This design was run with modified .lib files in place of the original ASAP7 PDK's. Gate delays, capacitances and power were changed (see the excerpt below), so these are not the results of the original ASAP7. The PDK's .lef, .gds and wire RC files are unchanged.

[src/rtl/mempipe_sched.sv]
// mempipe_sched: mm0-stage arbiter for the memory pipe.
// Picks at most one of NREQ requesters per cycle (starving requesters first,
// then round-robin), and registers the winner into the mm1 stage.
module mempipe_sched #(
    parameter int NREQ          = 3,
    parameter int PKT_W         = 64,
    parameter int STARVE_THRESH = 8
) (
    input  logic                  clk,
    input  logic                  reset,
    input  logic [NREQ-1:0]       req_valid_mm0,
    input  logic [NREQ*PKT_W-1:0] req_pkt_mm0,
    output logic [NREQ-1:0]       gnt_mm0,
    input  logic                  pipe_block_mm0,
    input  logic                  flush,
    output logic                  pipe_valid_mm1,
    output logic [PKT_W-1:0]      pipe_pkt_mm1,
    output logic [NREQ-1:0]       pipe_src_mm1,
    output logic [NREQ-1:0]       starve_mm0,
    output logic                  idle
);

    localparam int CNT_W = $clog2(STARVE_THRESH + 1);
    localparam int PTR_W = (NREQ > 1) ? $clog2(NREQ) : 1;
    localparam logic [CNT_W-1:0] THRESH  = CNT_W'(STARVE_THRESH);
    localparam logic [PTR_W-1:0] LAST_ID = PTR_W'(NREQ - 1);

    logic [PTR_W-1:0] rr_ptr;
    logic [CNT_W-1:0] starve_cnt [NREQ];
    logic [NREQ-1:0]  starving_req;
    logic [PTR_W-1:0] gnt_idx;
    logic             gnt_any;
    logic             stalled;
    logic [PKT_W-1:0] gnt_pkt;

    // Requester index k slots above the round-robin pointer, wrapping at NREQ.
    function automatic logic [PTR_W-1:0] rr_slot(input logic [PTR_W-1:0] ptr, input int k);
        int j;
        j = int'(ptr) + k;
        if (j >= NREQ) j -= NREQ;
        return PTR_W'(j);
    endfunction

    assign stalled = pipe_block_mm0 || flush;

    // Starving flag: counter has saturated at the threshold.
    always_comb begin
        for (int i = 0; i < NREQ; i++) begin
            starve_mm0[i] = (starve_cnt[i] == THRESH);
        end
    end

    // Grant selection: lowest-index starving requester, else first valid
    // requester at or above rr_ptr. Nothing is granted while stalled or in reset.
    always_comb begin
        // NOTE: every output of this block gets a default first so no path
        // leaves a value unassigned, which would otherwise infer a latch.
        gnt_any      = 1'b0;
        gnt_idx      = '0;
        gnt_mm0      = '0;
        starving_req = req_valid_mm0 & starve_mm0;
        if (!(reset || stalled)) begin
            if (|starving_req) begin
                gnt_any = 1'b1;
                // Descending scan: the last hit, i.e. the lowest index, wins.
                for (int i = NREQ - 1; i >= 0; i--) begin
                    if (starving_req[i]) gnt_idx = PTR_W'(i);
                end
            end else if (|req_valid_mm0) begin
                gnt_any = 1'b1;
                // Descending distance from rr_ptr: the nearest valid slot wins.
                for (int k = NREQ - 1; k >= 0; k--) begin
                    if (req_valid_mm0[rr_slot(rr_ptr, k)]) gnt_idx = rr_slot(rr_ptr, k);
                end
            end
        end
        if (gnt_any) gnt_mm0[gnt_idx] = 1'b1;
    end

    assign gnt_pkt = req_pkt_mm0[gnt_idx*PKT_W +: PKT_W];

    // Round-robin pointer: moves just past the winner, holds when nothing granted.
    always_ff @(posedge clk) begin
        // NOTE: sequential state is updated with non-blocking assignments so
        // every register samples pre-edge values regardless of block order.
        if (reset) begin
            rr_ptr <= '0;
        end else if (gnt_any) begin
            rr_ptr <= (gnt_idx == LAST_ID) ? '0 : gnt_idx + 1'b1;
        end
    end

    // Starvation counters: cleared when served or idle, frozen while the pipe
    // is stalled, otherwise count unserved cycles up to the threshold.
    always_ff @(posedge clk) begin
        for (int i = 0; i < NREQ; i++) begin
            if (reset) begin
                starve_cnt[i] <= '0;
            end else if (!req_valid_mm0[i] || gnt_mm0[i]) begin
                starve_cnt[i] <= '0;
            end else if (!stalled && starve_cnt[i] != THRESH) begin
                starve_cnt[i] <= starve_cnt[i] + 1'b1;
            end
        end
    end

    // mm1 stage: capture the winner; a flush empties the stage.
    always_ff @(posedge clk) begin
        // NOTE: the packet register is reset too so mm1 leaves reset in a
        // known state even though its contents only matter when valid.
        if (reset) begin
            pipe_valid_mm1 <= 1'b0;
            pipe_src_mm1   <= '0;
            pipe_pkt_mm1   <= '0;
        end else begin
            if (flush) begin
                pipe_valid_mm1 <= 1'b0;
                pipe_src_mm1   <= '0;
            end else begin
                pipe_valid_mm1 <= gnt_any;
                pipe_src_mm1   <= gnt_mm0;
            end
            if (gnt_any) pipe_pkt_mm1 <= gnt_pkt;
        end
    end

    assign idle = !(|req_valid_mm0) && !pipe_valid_mm1;

endmodule
[config.mk]
export PLATFORM = asap7
export DESIGN_NAME = mempipe_sched
export DESIGN_NICKNAME = d
export VERILOG_FILES = /design/src/rtl/mempipe_sched.sv
export SDC_FILE = /design/constraint.sdc
export NUM_CORES = 1
export LEC_CHECK = 0
export BUFFER_PORTS_ARGS = -buffer_cell BUFx2_ASAP7_75t_R
export CORE_AREA = 0.8 0.8 9.7 16.5
export CORNER = TC
export CTS_CLUSTER_DIAMETER = 40
export DETAILED_ROUTE_END_ITERATION = 10
export DIE_AREA = 0 0 10.5 17.3
export HOLD_SLACK_MARGIN = 15.0
export MAX_ROUTING_LAYER = M5
export PLACE_DENSITY = 0.79
export SLEW_MARGIN = 30
export SYNTH_ARGS = -nofsm -noshare
export SYNTH_HDL_FRONTEND = slang
export SYNTH_SLANG_ARGS = --single-unit
export TC_NLDM_LIB_FILES = /design/modified/asap7sc7p5t_AO_RVT_TT_nldm_211120.lib /design/modified/asap7sc7p5t_INVBUF_RVT_TT_nldm_220122.lib /design/modified/asap7sc7p5t_OA_RVT_TT_nldm_211120.lib /design/modified/asap7sc7p5t_SIMPLE_RVT_TT_nldm_211120.lib /design/modified/asap7sc7p5t_SEQ_RVT_TT_nldm_220123.lib
[constraint.sdc]
# times in ps, capacitances in fF
create_clock -name clk -period 580 [get_ports clk]
set_input_delay 116 -clock clk [delete_from_list [all_inputs] [get_ports clk]]
set_output_delay 116 -clock clk [all_outputs]
set_load 1 [all_outputs]
[asap7_excerpts/config.mk]
# Excerpt of asap7/config.mk
# A value set with ?= is a default, which the design's own settings replace.
export DONT_USE_CELLS          = *x1p*_ASAP7* *xp*_ASAP7*
export DONT_USE_CELLS          += SDF* ICG*
export IO_PLACER_H             ?= M4
export IO_PLACER_V             ?= M5
export PLACE_DENSITY ?= 0.60
export MIN_ROUTING_LAYER       ?= M2
export MIN_CLK_ROUTING_LAYER   ?= M4
export MAX_ROUTING_LAYER       ?= M7
[asap7_excerpts/tech.lef]
# Excerpt of asap7/lef/asap7_tech_1x_201209.lef
LAYER M2
  TYPE ROUTING ;
  DIRECTION HORIZONTAL ;
  WIDTH 0.018 ;
  PITCH 0.045 0.036 ;
END M2
LAYER M3
  TYPE ROUTING ;
  DIRECTION VERTICAL ;
  PITCH 0.036 ;
  WIDTH 0.018 ;
END M3
LAYER M4
  TYPE ROUTING ;
  DIRECTION HORIZONTAL ;
  PITCH 0.048 ;
  WIDTH 0.024 ;
END M4
LAYER M5
  TYPE ROUTING ;
  DIRECTION VERTICAL ;
  PITCH 0.048 ;
  WIDTH 0.024 ;
END M5
LAYER M6
  TYPE ROUTING ;
  DIRECTION HORIZONTAL ;
  PITCH 0.064 ;
  WIDTH 0.032 ;
END M6
LAYER M7
  TYPE ROUTING ;
  DIRECTION VERTICAL ;
  PITCH 0.064 ;
  WIDTH 0.032 ;
  TYPE ROUTING ;
  DIRECTION VERTICAL ;
END M7
# Excerpt of asap7/lef/asap7sc7p5t_28_R_1x_220121a.lef
SITE asap7sc7p5t
  CLASS CORE ;
  SIZE 0.054 BY 0.270 ;
END asap7sc7p5t
[asap7_excerpts/setRC.tcl]
# Excerpt of asap7/setRC.tcl
# Resistance in kohm and capacitance in fF, per um of wire. Final timing uses extracted values instead.
set_layer_rc -layer M2 -resistance 4.62311E-02 -capacitance 1.84542E-01
set_layer_rc -layer M3 -resistance 3.63251E-02 -capacitance 1.53955E-01
set_layer_rc -layer M4 -resistance 2.03083E-02 -capacitance 1.89434E-01
set_layer_rc -layer M5 -resistance 1.93005E-02 -capacitance 1.71593E-01
set_layer_rc -layer M6 -resistance 1.18619E-02 -capacitance 1.76146E-01
set_layer_rc -layer M7 -resistance 1.25311E-02 -capacitance 1.47030E-01
set_wire_rc -signal -resistance 3.23151E-02 -capacitance 1.73323E-01
set_wire_rc -clock -resistance 5.13971E-02 -capacitance 1.44549E-01
[asap7_excerpts/modified/cells.lib]
/* modified .lib (not the original values) */
/* An excerpt, not the whole library; the values are the modified ones that the flow read. It holds,
   for a selection of cell families, the type with the most total area after synthesis. It also
   covers part of the worst setup path after synthesis. Delay tables are given for some arcs of that
   path, cut to the rows and columns near its slews and loads. The other tables are samples, cut to
   their first index points. All files have the units and conditions of the first. Everything else
   is left out. */
/* /design/modified/asap7sc7p5t_AO_RVT_TT_nldm_211120.lib (modified) */
library (asap7sc7p5t_AO_RVT_TT_nldm_211120) {
  delay_model : table_lookup;
  capacitive_load_unit (1,ff);
  leakage_power_unit : "1pW";
  time_unit : "1ps";
  voltage_unit : "1V";
  input_threshold_pct_fall : 50;
  input_threshold_pct_rise : 50;
  nom_voltage : 0.7;
  output_threshold_pct_fall : 50;
  output_threshold_pct_rise : 50;
  slew_lower_threshold_pct_fall : 10;
  slew_lower_threshold_pct_rise : 10;
  slew_upper_threshold_pct_fall : 90;
  slew_upper_threshold_pct_rise : 90;
  lu_table_template (delay_template_7x7_x1) {
    variable_1 : input_net_transition;
    variable_2 : total_output_net_capacitance;
  }
  power_lut_template (power_template_7x7_x1) {
    variable_1 : input_transition_time;
    variable_2 : total_output_net_capacitance;
  }
  cell (AO222x2_ASAP7_75t_R) {
    area : 0.17496;
    leakage_power () {
      value : 457.371;
    }
    pin (Y) {
      direction : output;
      function : "(A1 * A2) + (B1 * B2) + (C1 * C2)";
      max_capacitance : 92.16;
      timing () {
        related_pin : "A1";
        timing_sense : positive_unate;
        timing_type : combinational;
        cell_rise (delay_template_7x7_x1) {
          index_1 ("5, 10");
          index_2 ("1.44, 2.88, 5.76");
          values ( \
            "28.515, 32.9989, 40.4589", \
            "30.1292, 34.6091, 42.0844" \
          );
        }
      }
      internal_power () {
        related_pin : "C2";
        when : "(!A1 * !A2 * !B1 * !B2 * C1)";
        rise_power (power_template_7x7_x1) {
          index_1 ("5, 10, 20");
          index_2 ("1.44, 2.88, 5.76");
          values ( \
            "0.115865, 0.120876, 0.126596", \
            "0.114424, 0.119203, 0.124818", \
            "0.108674, 0.11212, 0.116683" \
          );
        }
      }
    }
    pin (A1) {
      direction : input;
      capacitance : 0.487684;
    }
    pin (A2) {
      direction : input;
      capacitance : 0.458053;
    }
    pin (B1) {
      direction : input;
      capacitance : 0.484514;
    }
    pin (B2) {
      direction : input;
      capacitance : 0.444151;
    }
    pin (C1) {
      direction : input;
      capacitance : 0.524338;
    }
    pin (C2) {
      direction : input;
      capacitance : 0.48575;
    }
  }
}
/* /design/modified/asap7sc7p5t_INVBUF_RVT_TT_nldm_220122.lib (modified) */
library (asap7sc7p5t_INVBUF_RVT_TT_nldm_211120) {
  lu_table_template (delay_template_7x7_x1) {
    variable_1 : input_net_transition;
    variable_2 : total_output_net_capacitance;
  }
  cell (BUFx2_ASAP7_75t_R) {
    area : 0.0729;
    leakage_power () {
      value : 218.282;
    }
    pin (Y) {
      direction : output;
      function : "A";
      max_capacitance : 92.16;
    }
    pin (A) {
      direction : input;
      capacitance : 0.486194;
    }
  }
  cell (BUFx6f_ASAP7_75t_R) {
    area : 0.1458;
    pin (Y) {
      direction : output;
      function : "A";
      max_capacitance : 184.32;
      timing () {
        related_pin : "A";
        timing_sense : positive_unate;
        timing_type : combinational;
        cell_rise (delay_template_7x7_x1) {
          index_1 ("5, 10");
          index_2 ("5.76, 11.52");
          values ( \
            "23.9546, 29.9081", \
            "26.371, 32.333" \
          );
        }
      }
    }
    pin (A) {
      direction : input;
      capacitance : 1.09461;
    }
  }
  cell (INVx1_ASAP7_75t_R) {
    area : 0.04374;
    leakage_power () {
      value : 72.6455;
    }
    pin (Y) {
      direction : output;
      function : "!A";
      max_capacitance : 46.08;
      timing () {
        related_pin : "A";
        timing_sense : negative_unate;
        timing_type : combinational;
        cell_rise (delay_template_7x7_x1) {
          index_1 ("40, 80");
          index_2 ("0.72, 1.44");
          values ( \
            "28.7125, 37.8784", \
            "38.5834, 51.4656" \
          );
        }
      }
    }
    pin (A) {
      direction : input;
      capacitance : 0.694319;
    }
  }
  cell (INVx2_ASAP7_75t_R) {
    area : 0.05832;
    pin (Y) {
      direction : output;
      function : "!A";
      max_capacitance : 92.16;
      timing () {
        related_pin : "A";
        timing_sense : negative_unate;
        timing_type : combinational;
        cell_fall (delay_template_7x7_x1) {
          index_1 ("10, 20");
          index_2 ("1.44, 2.88");
          values ( \
            "13.3768, 18.006", \
            "17.559, 23.7486" \
          );
        }
      }
    }
    pin (A) {
      direction : input;
      capacitance : 1.33595;
    }
  }
  cell (INVx3_ASAP7_75t_R) {
    area : 0.0729;
    pin (Y) {
      direction : output;
      function : "!A";
      max_capacitance : 92.16;
      timing () {
        related_pin : "A";
        timing_sense : negative_unate;
        timing_type : combinational;
        cell_fall (delay_template_7x7_x1) {
          index_1 ("10, 20, 40");
          index_2 ("1.44, 2.88");
          values ( \
            "11.768, 15.2725", \
            "15.3465, 20.1077", \
            "19.9499, 26.5754" \
          );
        }
      }
    }
    pin (A) {
      direction : input;
      capacitance : 1.97888;
    }
  }
}
/* /design/modified/asap7sc7p5t_OA_RVT_TT_nldm_211120.lib (modified) */
library (asap7sc7p5t_OA_RVT_TT_nldm_211120) {
  lu_table_template (delay_template_7x7_x1) {
    variable_1 : input_net_transition;
    variable_2 : total_output_net_capacitance;
  }
  power_lut_template (power_template_7x7_x1) {
    variable_1 : input_transition_time;
    variable_2 : total_output_net_capacitance;
  }
  cell (OA21x2_ASAP7_75t_R) {
    area : 0.10206;
    leakage_power () {
      value : 405.434;
    }
    pin (Y) {
      direction : output;
      function : "(A1 * B) + (A2 * B)";
      max_capacitance : 92.16;
      timing () {
        related_pin : "A1";
        timing_sense : positive_unate;
        timing_type : combinational;
        cell_rise (delay_template_7x7_x1) {
          index_1 ("5, 10, 20");
          index_2 ("1.44, 2.88");
          values ( \
            "22.0866, 25.9483", \
            "23.6792, 27.5382", \
            "27.1454, 30.9459" \
          );
        }
      }
      internal_power () {
        related_pin : "B";
        when : "(!A1 * A2)";
        rise_power (power_template_7x7_x1) {
          index_1 ("5, 10");
          index_2 ("1.44, 2.88, 5.76");
          values ( \
            "0.161334, 0.16913, 0.177041", \
            "0.157895, 0.165456, 0.173568" \
          );
        }
      }
    }
    pin (A1) {
      direction : input;
      capacitance : 0.499216;
    }
    pin (A2) {
      direction : input;
      capacitance : 0.526402;
    }
    pin (B) {
      direction : input;
      capacitance : 0.515389;
    }
  }
}
/* /design/modified/asap7sc7p5t_SIMPLE_RVT_TT_nldm_211120.lib (modified) */
library (asap7sc7p5t_SIMPLE_RVT_TT_nldm_211120) {
  lu_table_template (delay_template_7x7_x1) {
    variable_1 : input_net_transition;
    variable_2 : total_output_net_capacitance;
  }
  cell (AND4x1_ASAP7_75t_R) {
    area : 0.10206;
    leakage_power () {
      value : 199.917;
    }
    pin (Y) {
      direction : output;
      function : "(A * B * C * D)";
      max_capacitance : 46.08;
      timing () {
        related_pin : "A";
        timing_sense : positive_unate;
        timing_type : combinational;
        cell_rise (delay_template_7x7_x1) {
          index_1 ("5, 10, 20");
          index_2 ("0.72, 1.44, 2.88");
          values ( \
            "39.8885, 46.1362, 56.7088", \
            "41.5981, 47.8993, 58.394", \
            "45.5559, 51.7971, 62.3337" \
          );
        }
      }
    }
    pin (A) {
      direction : input;
      capacitance : 0.654082;
    }
    pin (B) {
      direction : input;
      capacitance : 0.607773;
    }
    pin (C) {
      direction : input;
      capacitance : 0.604234;
    }
    pin (D) {
      direction : input;
      capacitance : 0.624557;
    }
  }
  cell (NAND2x1_ASAP7_75t_R) {
    area : 0.08748;
    leakage_power () {
      value : 233.563;
    }
    pin (Y) {
      direction : output;
      function : "(!A) + (!B)";
      max_capacitance : 46.08;
    }
    pin (A) {
      direction : input;
      capacitance : 1.25753;
    }
    pin (B) {
      direction : input;
      capacitance : 1.25772;
    }
  }
  cell (NAND3x1_ASAP7_75t_R) {
    area : 0.16038;
    pin (Y) {
      direction : output;
      function : "(!A) + (!B) + (!C)";
      max_capacitance : 46.08;
      timing () {
        related_pin : "C";
        timing_sense : negative_unate;
        timing_type : combinational;
        cell_rise (delay_template_7x7_x1) {
          index_1 ("40, 80");
          index_2 ("0.72, 1.44, 2.88, 5.76");
          values ( \
            "32.2144, 36.4309, 43.7454, 57.9215", \
            "44.5265, 50.2537, 59.9847, 76.2898" \
          );
        }
      }
    }
    pin (A) {
      direction : input;
      capacitance : 1.64285;
    }
    pin (B) {
      direction : input;
      capacitance : 1.60062;
    }
    pin (C) {
      direction : input;
      capacitance : 1.53416;
    }
  }
  cell (NOR2x1_ASAP7_75t_R) {
    area : 0.08748;
    leakage_power () {
      value : 157.561;
    }
    pin (Y) {
      direction : output;
      function : "(!A * !B)";
      max_capacitance : 46.08;
      timing () {
        related_pin : "A";
        timing_sense : negative_unate;
        timing_type : combinational;
        cell_rise (delay_template_7x7_x1) {
          index_1 ("5, 10, 20");
          index_2 ("0.72, 1.44, 2.88");
          values ( \
            "11.1104, 14.469, 21.0856", \
            "12.9104, 16.2955, 22.9465", \
            "15.7682, 19.535, 26.2217" \
          );
        }
      }
    }
    pin (A) {
      direction : input;
      capacitance : 1.05143;
    }
    pin (B) {
      direction : input;
      capacitance : 1.06804;
    }
  }
  cell (OR3x1_ASAP7_75t_R) {
    area : 0.08748;
    leakage_power () {
      value : 170.901;
    }
    pin (Y) {
      direction : output;
      function : "(A) + (B) + (C)";
      max_capacitance : 46.08;
    }
    pin (A) {
      direction : input;
      capacitance : 0.532358;
    }
    pin (B) {
      direction : input;
      capacitance : 0.497756;
    }
    pin (C) {
      direction : input;
      capacitance : 0.498013;
    }
  }
  cell (OR4x2_ASAP7_75t_R) {
    area : 0.11664;
    pin (Y) {
      direction : output;
      function : "(A) + (B) + (C) + (D)";
      max_capacitance : 92.16;
      timing () {
        related_pin : "C";
        timing_sense : positive_unate;
        timing_type : combinational;
        cell_fall (delay_template_7x7_x1) {
          index_1 ("10, 20");
          index_2 ("1.44, 2.88, 5.76");
          values ( \
            "77.0214, 84.9416, 97.3666", \
            "80.3828, 88.2801, 100.748" \
          );
        }
      }
    }
    pin (A) {
      direction : input;
      capacitance : 0.534827;
    }
    pin (B) {
      direction : input;
      capacitance : 0.496419;
    }
    pin (C) {
      direction : input;
      capacitance : 0.493492;
    }
    pin (D) {
      direction : input;
      capacitance : 0.509164;
    }
  }
  cell (XOR2x2_ASAP7_75t_R) {
    area : 0.16038;
    leakage_power () {
      value : 593.452;
    }
    pin (Y) {
      direction : output;
      function : "(A * !B) + (!A * B)";
      max_capacitance : 92.16;
      timing () {
        related_pin : "A";
        timing_sense : positive_unate;
        timing_type : combinational;
        when : "!B";
        cell_rise (delay_template_7x7_x1) {
          index_1 ("5, 10, 20");
          index_2 ("1.44, 2.88, 5.76");
          values ( \
            "31.3564, 36.6743, 45.7883", \
            "32.9984, 38.3127, 47.4265", \
            "36.0431, 41.3326, 50.4147" \
          );
        }
      }
    }
    pin (A) {
      direction : input;
      capacitance : 0.837962;
    }
    pin (B) {
      direction : input;
      capacitance : 0.884548;
    }
  }
}
/* /design/modified/asap7sc7p5t_SEQ_RVT_TT_nldm_220123.lib (modified) */
library (asap7sc7p5t_SEQ_RVT_TT_nldm_220123) {
  lu_table_template (delay_template_7x7) {
    variable_1 : input_net_transition;
    variable_2 : total_output_net_capacitance;
  }
  power_lut_template (passive_power_template_7x1) {
    variable_1 : input_transition_time;
  }
  cell (DFFHQNx1_ASAP7_75t_R) {
    area : 0.2916;
    leakage_power () {
      value : 406.634;
    }
    pin (QN) {
      direction : output;
      function : "IQN";
      max_capacitance : 46.08;
      timing () {
        related_pin : "CLK";
        timing_sense : non_unate;
        timing_type : rising_edge;
        cell_rise (delay_template_7x7) {
          index_1 ("5, 10, 20");
          index_2 ("0.72, 1.44");
          values ( \
            "69.3907, 76.6026", \
            "71.9447, 79.1648", \
            "76.767, 83.9891" \
          );
        }
      }
    }
    pin (CLK) {
      direction : input;
      capacitance : 0.41302;
      internal_power () {
        when : "(!D * !QN)";
        fall_power (passive_power_template_7x1) {
          index_1 ("5, 10");
          values ( \
            "0.52793, 0.524773" \
          );
        }
      }
    }
    pin (D) {
      direction : input;
      capacitance : 0.486175;
    }
    ff (IQN,IQNN) {
      clocked_on : "CLK";
      next_state : "!D";
    }
  }
}
Results with the modified .lib:
**Cells and area after synthesis, for the excerpt's cell types**

Cells by type:

| cell type | count | total area (sq um) |
|---|---|---|
| DFFHQNx1 | 82 | 23.911 |
| AO222x2 | 63 | 11.022 |
| OA21x2 | 70 | 7.144 |
| INVx1 | 88 | 3.849 |
| BUFx2 | 39 | 2.843 |
| AND4x1 | 10 | 1.021 |
| OR3x1 | 9 | 0.787 |
| XOR2x2 | 3 | 0.481 |
| BUFx6f | 3 | 0.437 |
| NAND2x1 | 5 | 0.437 |
| NOR2x1 | 5 | 0.437 |
| NAND3x1 | 1 | 0.160 |
| OR4x2 | 1 | 0.117 |
| INVx3 | 1 | 0.073 |
| INVx2 | 1 | 0.058 |
| types not in the excerpt (19) | 105 | 10.352 |
| total | 486 | 63.131 |

**Cell delays on the worst setup path before layout**

No wires, ideal clock.

- Path kind: in2out
- Arrival at the input port: 116.0 ps

Arcs:

| cell type | pins | transitions | slew at the input (ps) | fanout | load capacitance (fF) | cell delay (ps) | output arrival (ps) |
|---|---|---|---|---|---|---|---|
| BUFx6f | A -> Y | rise -> rise | 0.0 | 8 | 5.81 | 21.6 | 137.6 |
| INVx2 | A -> Y | rise -> fall | 17.9 | 1 | 0.49 | 12.8 | 150.4 |
| OR4x2 | C -> Y | fall -> fall | 11.9 | 4 | 3.91 | 90.0 | 240.5 |
| NAND3x1 | C -> Y | fall -> rise | 44.5 | 3 | 1.86 | 40.2 | 280.6 |
| OR2x6 | B -> Y | rise -> rise | 42.9 | 6 | 4.76 | 57.3 | 337.9 |
| INVx3 | A -> Y | rise -> fall | 23.4 | 3 | 2.11 | 18.5 | 356.4 |
| OR3x2 | A -> Y | fall -> fall | 19.3 | 7 | 4.52 | 74.1 | 430.5 |
| INVx1 | A -> Y | fall -> rise | 42.4 | 1 | 1.00 | 32.9 | 463.4 |

- Arrival time: 463.4 ps
- Required time: 464.0 ps
- Setup slack: 0.6 ps

Results with the modified .lib:
==> results.cfg <==
[sta]
skew_ps = 5.76
drv_slew = 0
post-route-period-util_pct = 108
min_period_ps = 627
setup_viol = 2
tightestPinTransition_ps = 209
tns_ps = -87.9
worst_slack_ps = -46.7
whs_ps = 46.6
rsz0062_at_grt = yes
fmax_ghz = 1.60
relSlewSlack_pct = 34.7
hold_viol = 0

[yosys]
yosys_warnings = 1
ys_ff_latch = 82
yosysTopAreaCell = DFFHQNx1
yosysUniqueCellTypes = 34
syn_inst = 486
synth-seq-area-share_pct = 37.9
synth_most_common_cell = INVx1
netlist_top_cells_area = DFFHQNx1 38%, AO222x2 17%, OA21x2 11%, AO21x1 9.6%, INVx1 6.1%
netlist_area_um2 = 63.1
yosysTopAreaCellShare_pct = 37.9
synth_ff_type = DFFHQNx1
synth_nets = 685
syn_avg_cell_area_um2 = 0.130
synthArstFlopShare_pct = 0
synth_top_cells_by_count = 88 x INVx1, 82 x DFFHQNx1, 70 x OA21x2

[critical_path]
critPathLaunchType = register
path_max_fanout = 2
critical_path.slowest_cell = DFFHQNx1
crit_chain = NAND2x1 > OR4x2 > NAND3x1 > OR2x6 > INVx4 > OR3x2 > INVx2 > BUFx3
critical_path_buf_inv_count = 3
arrival_ps = 511
rrSetupSlack_ps = 37
critPathKind = reg2out
r2r_start = starve_cnt[2][3]
regToRegEndpoint = pipe_pkt_mm1[21]
rr_worst_depth = 8
cpLargestDelayFamily = simple AND/OR/NAND/NOR gates
endpoint_kind = output pin
worst_ep_required_time_ps = 464
cpPeakStageDelay_ps = 96

[global_routing]
grt_max_degree = 66
grt_pass1_vias = 6198
track_usage_pct = 16.5
grt_pass1_wl_um = 2990
overflow = 0

[place]
hpwl_um = 1440
place_ws_ps = 6.97
gp_congestion = 0.634
port_buffers = 273

[pwr]
power_density_nw_per_um2 = 3910
p_leak_nw = 152
ir_drop_mv = 1.69

[die]
dieArea_um2 = 182
die_h_um = 17.3
start_util_pct = 45.5
core_area_um2 = 139
num_rows = 58
chipWidth_um = 10.5
io_pins = 274

[clocking]
clock_sinks = 82
h-tree-depth = 3
cts_buffers = 9
clock_latency_ps = 89
clock_path_buffers = 2
clk_pin_slew_ps = 34
cts_tree = done
cts_root_buffer = BUFx4

[run_status]
violations = setup timing
status = finished with violations

[hold_path]
whs_path_depth = 2
worstHoldStart = reset
hold_end = rr_ptr[0]
hold_path.class = in2reg

[detailed_routing]
drt-total-wl_um = 1970
drtIter0Drc = 135
postRouteAntennaNets = 0
vias = 6078
firstDrtPassIters = 4
routedWlPerCell_um = 2.25
viasPerCell = 6.95
drc = 0

[final_layout]
diodes = 0
area_delta_synth_final_pct = 39.2
final_nets = 953
layout-drive-gt1-share_pct = 62.5

[flow_run]
maxCapViolations = 0
## layout by cell type, fill, tap and decap left out, types with 2 or more instances in the layout
master    count
AND2x2        3
AND3x1        7
AND4x1        9
AND5x1        3
AO21x1       69
AO222x2      63
BUFx12f       2
BUFx16f       2
BUFx2       274
BUFx3        25
BUFx4         9
BUFx6f        3
DFFHQNx1     82
INVx1        86
INVx2         6
NAND2x1       5
NOR2x1        5
NOR3x1        2
OA211x2       2
OA21x2       70
OA31x2        2
OR3x1         9
OR4x1         2
XNOR2x2       2
XOR2x2        3
## routing by layer
layer / part of all wire, % / track usage [%] / routed length (um)
M2: 31 / 23.3 / 603
M3: 49 / 27.0 / 969
M4: 11 / 4.02 / 224
M5: 8.7 / 7.35 / 172
M6: 0 / - / 0
M7: 0 / - / 0
## how the worst max path moves through the flow
stage	from	to	slack (ps)	cells after the start
2_1_floorplan	req_valid_mm0[0]	gnt_mm0[0]	0.6	8
3_3_place_gp	req_valid_mm0[0]	gnt_mm0[1]	10	8
3_5_place_dp	req_valid_mm0[0]	gnt_mm0[1]	7	8
4_1_cts	starve_cnt[0][0]	gnt_mm0[0]	-43	8
5_1_grt	starve_cnt[0][2]	gnt_mm0[0]	-63	8
6_report	starve_cnt[0][0]	gnt_mm0[0]	-47	8
## stage by stage
| step | cells | util, % | power (mW) | area, um2 |
|---|---|---|---|---|
| 2_1_floorplan | 486 | - | 0.219 | 63.1 |
| 3_5_place_dp | 845 | 60.8 | 0.251 | 84.3 |
| 5_1_grt | 874 | 63.4 | 0.353 | 87.9 |
| 3_3_place_gp | 845 | 60.8 | 0.250 | 84.3 |
| 6_report | 874 | 63.4 | 0.343 | 87.9 |
| 4_1_cts | 865 | 62.5 | 0.343 | 86.7 |
## cell type report
| type | instances | area (um2) |
|---|---|---|
| tap | 116 | 3.38 |
| inverter | 90 | 4.02 |
| timing repair buffer | 304 | 23.3 |
| sequential | 82 | 23.9 |
| clock inverter | 3 | 0.175 |
| fill | 757 | 50.8 |
| clock buffer | 12 | 1.63 |
| multi-input combinational | 267 | 31.5 |
## logic make-up (layout without fill, tap and decap cells)
logic type,count (synthesis),after routing,share of synthesized area [%]
and+or+nand+nor,51,51,8.04
AOI/OAI and AO/OA,211,211,40.6
buffers and inverters,137,409,12.2
DFF,82,82,37.9
xor gates and xnor gates,5,5,1.27
## timing repair
item                       CTS  global route
setup endpoints to repair    3             3
setup buffers                5             6
cloned                       0             1
hold buffers                 0             0
pin swaps                    4             4
resized for setup            5             3
## worst reg2reg max path, delay by kind of cell, from the launching register on
kind	cells	stage delay, ps
AND/OR/NAND/NOR	2	134
AO/OA/AOI/OAI	2	109
flip-flops	1	89
buffers and inverters	4	194
## flip-flops by register name, summed over array words and instances, names as in the netlist
register and count:
rr_ptr 2, pipe_pkt_mm1 64, pipe_valid_mm1 1, starve_cnt 12, pipe_src_mm1 3
## power breakdown
part / switching [mW] / internal [mW]
logic: 0.0353 / 0.0424
clock network: 0.0539 / 0.0436
registers: 0.00312 / 0.165
No activity file was read; power rests on OpenSTA's default activity.
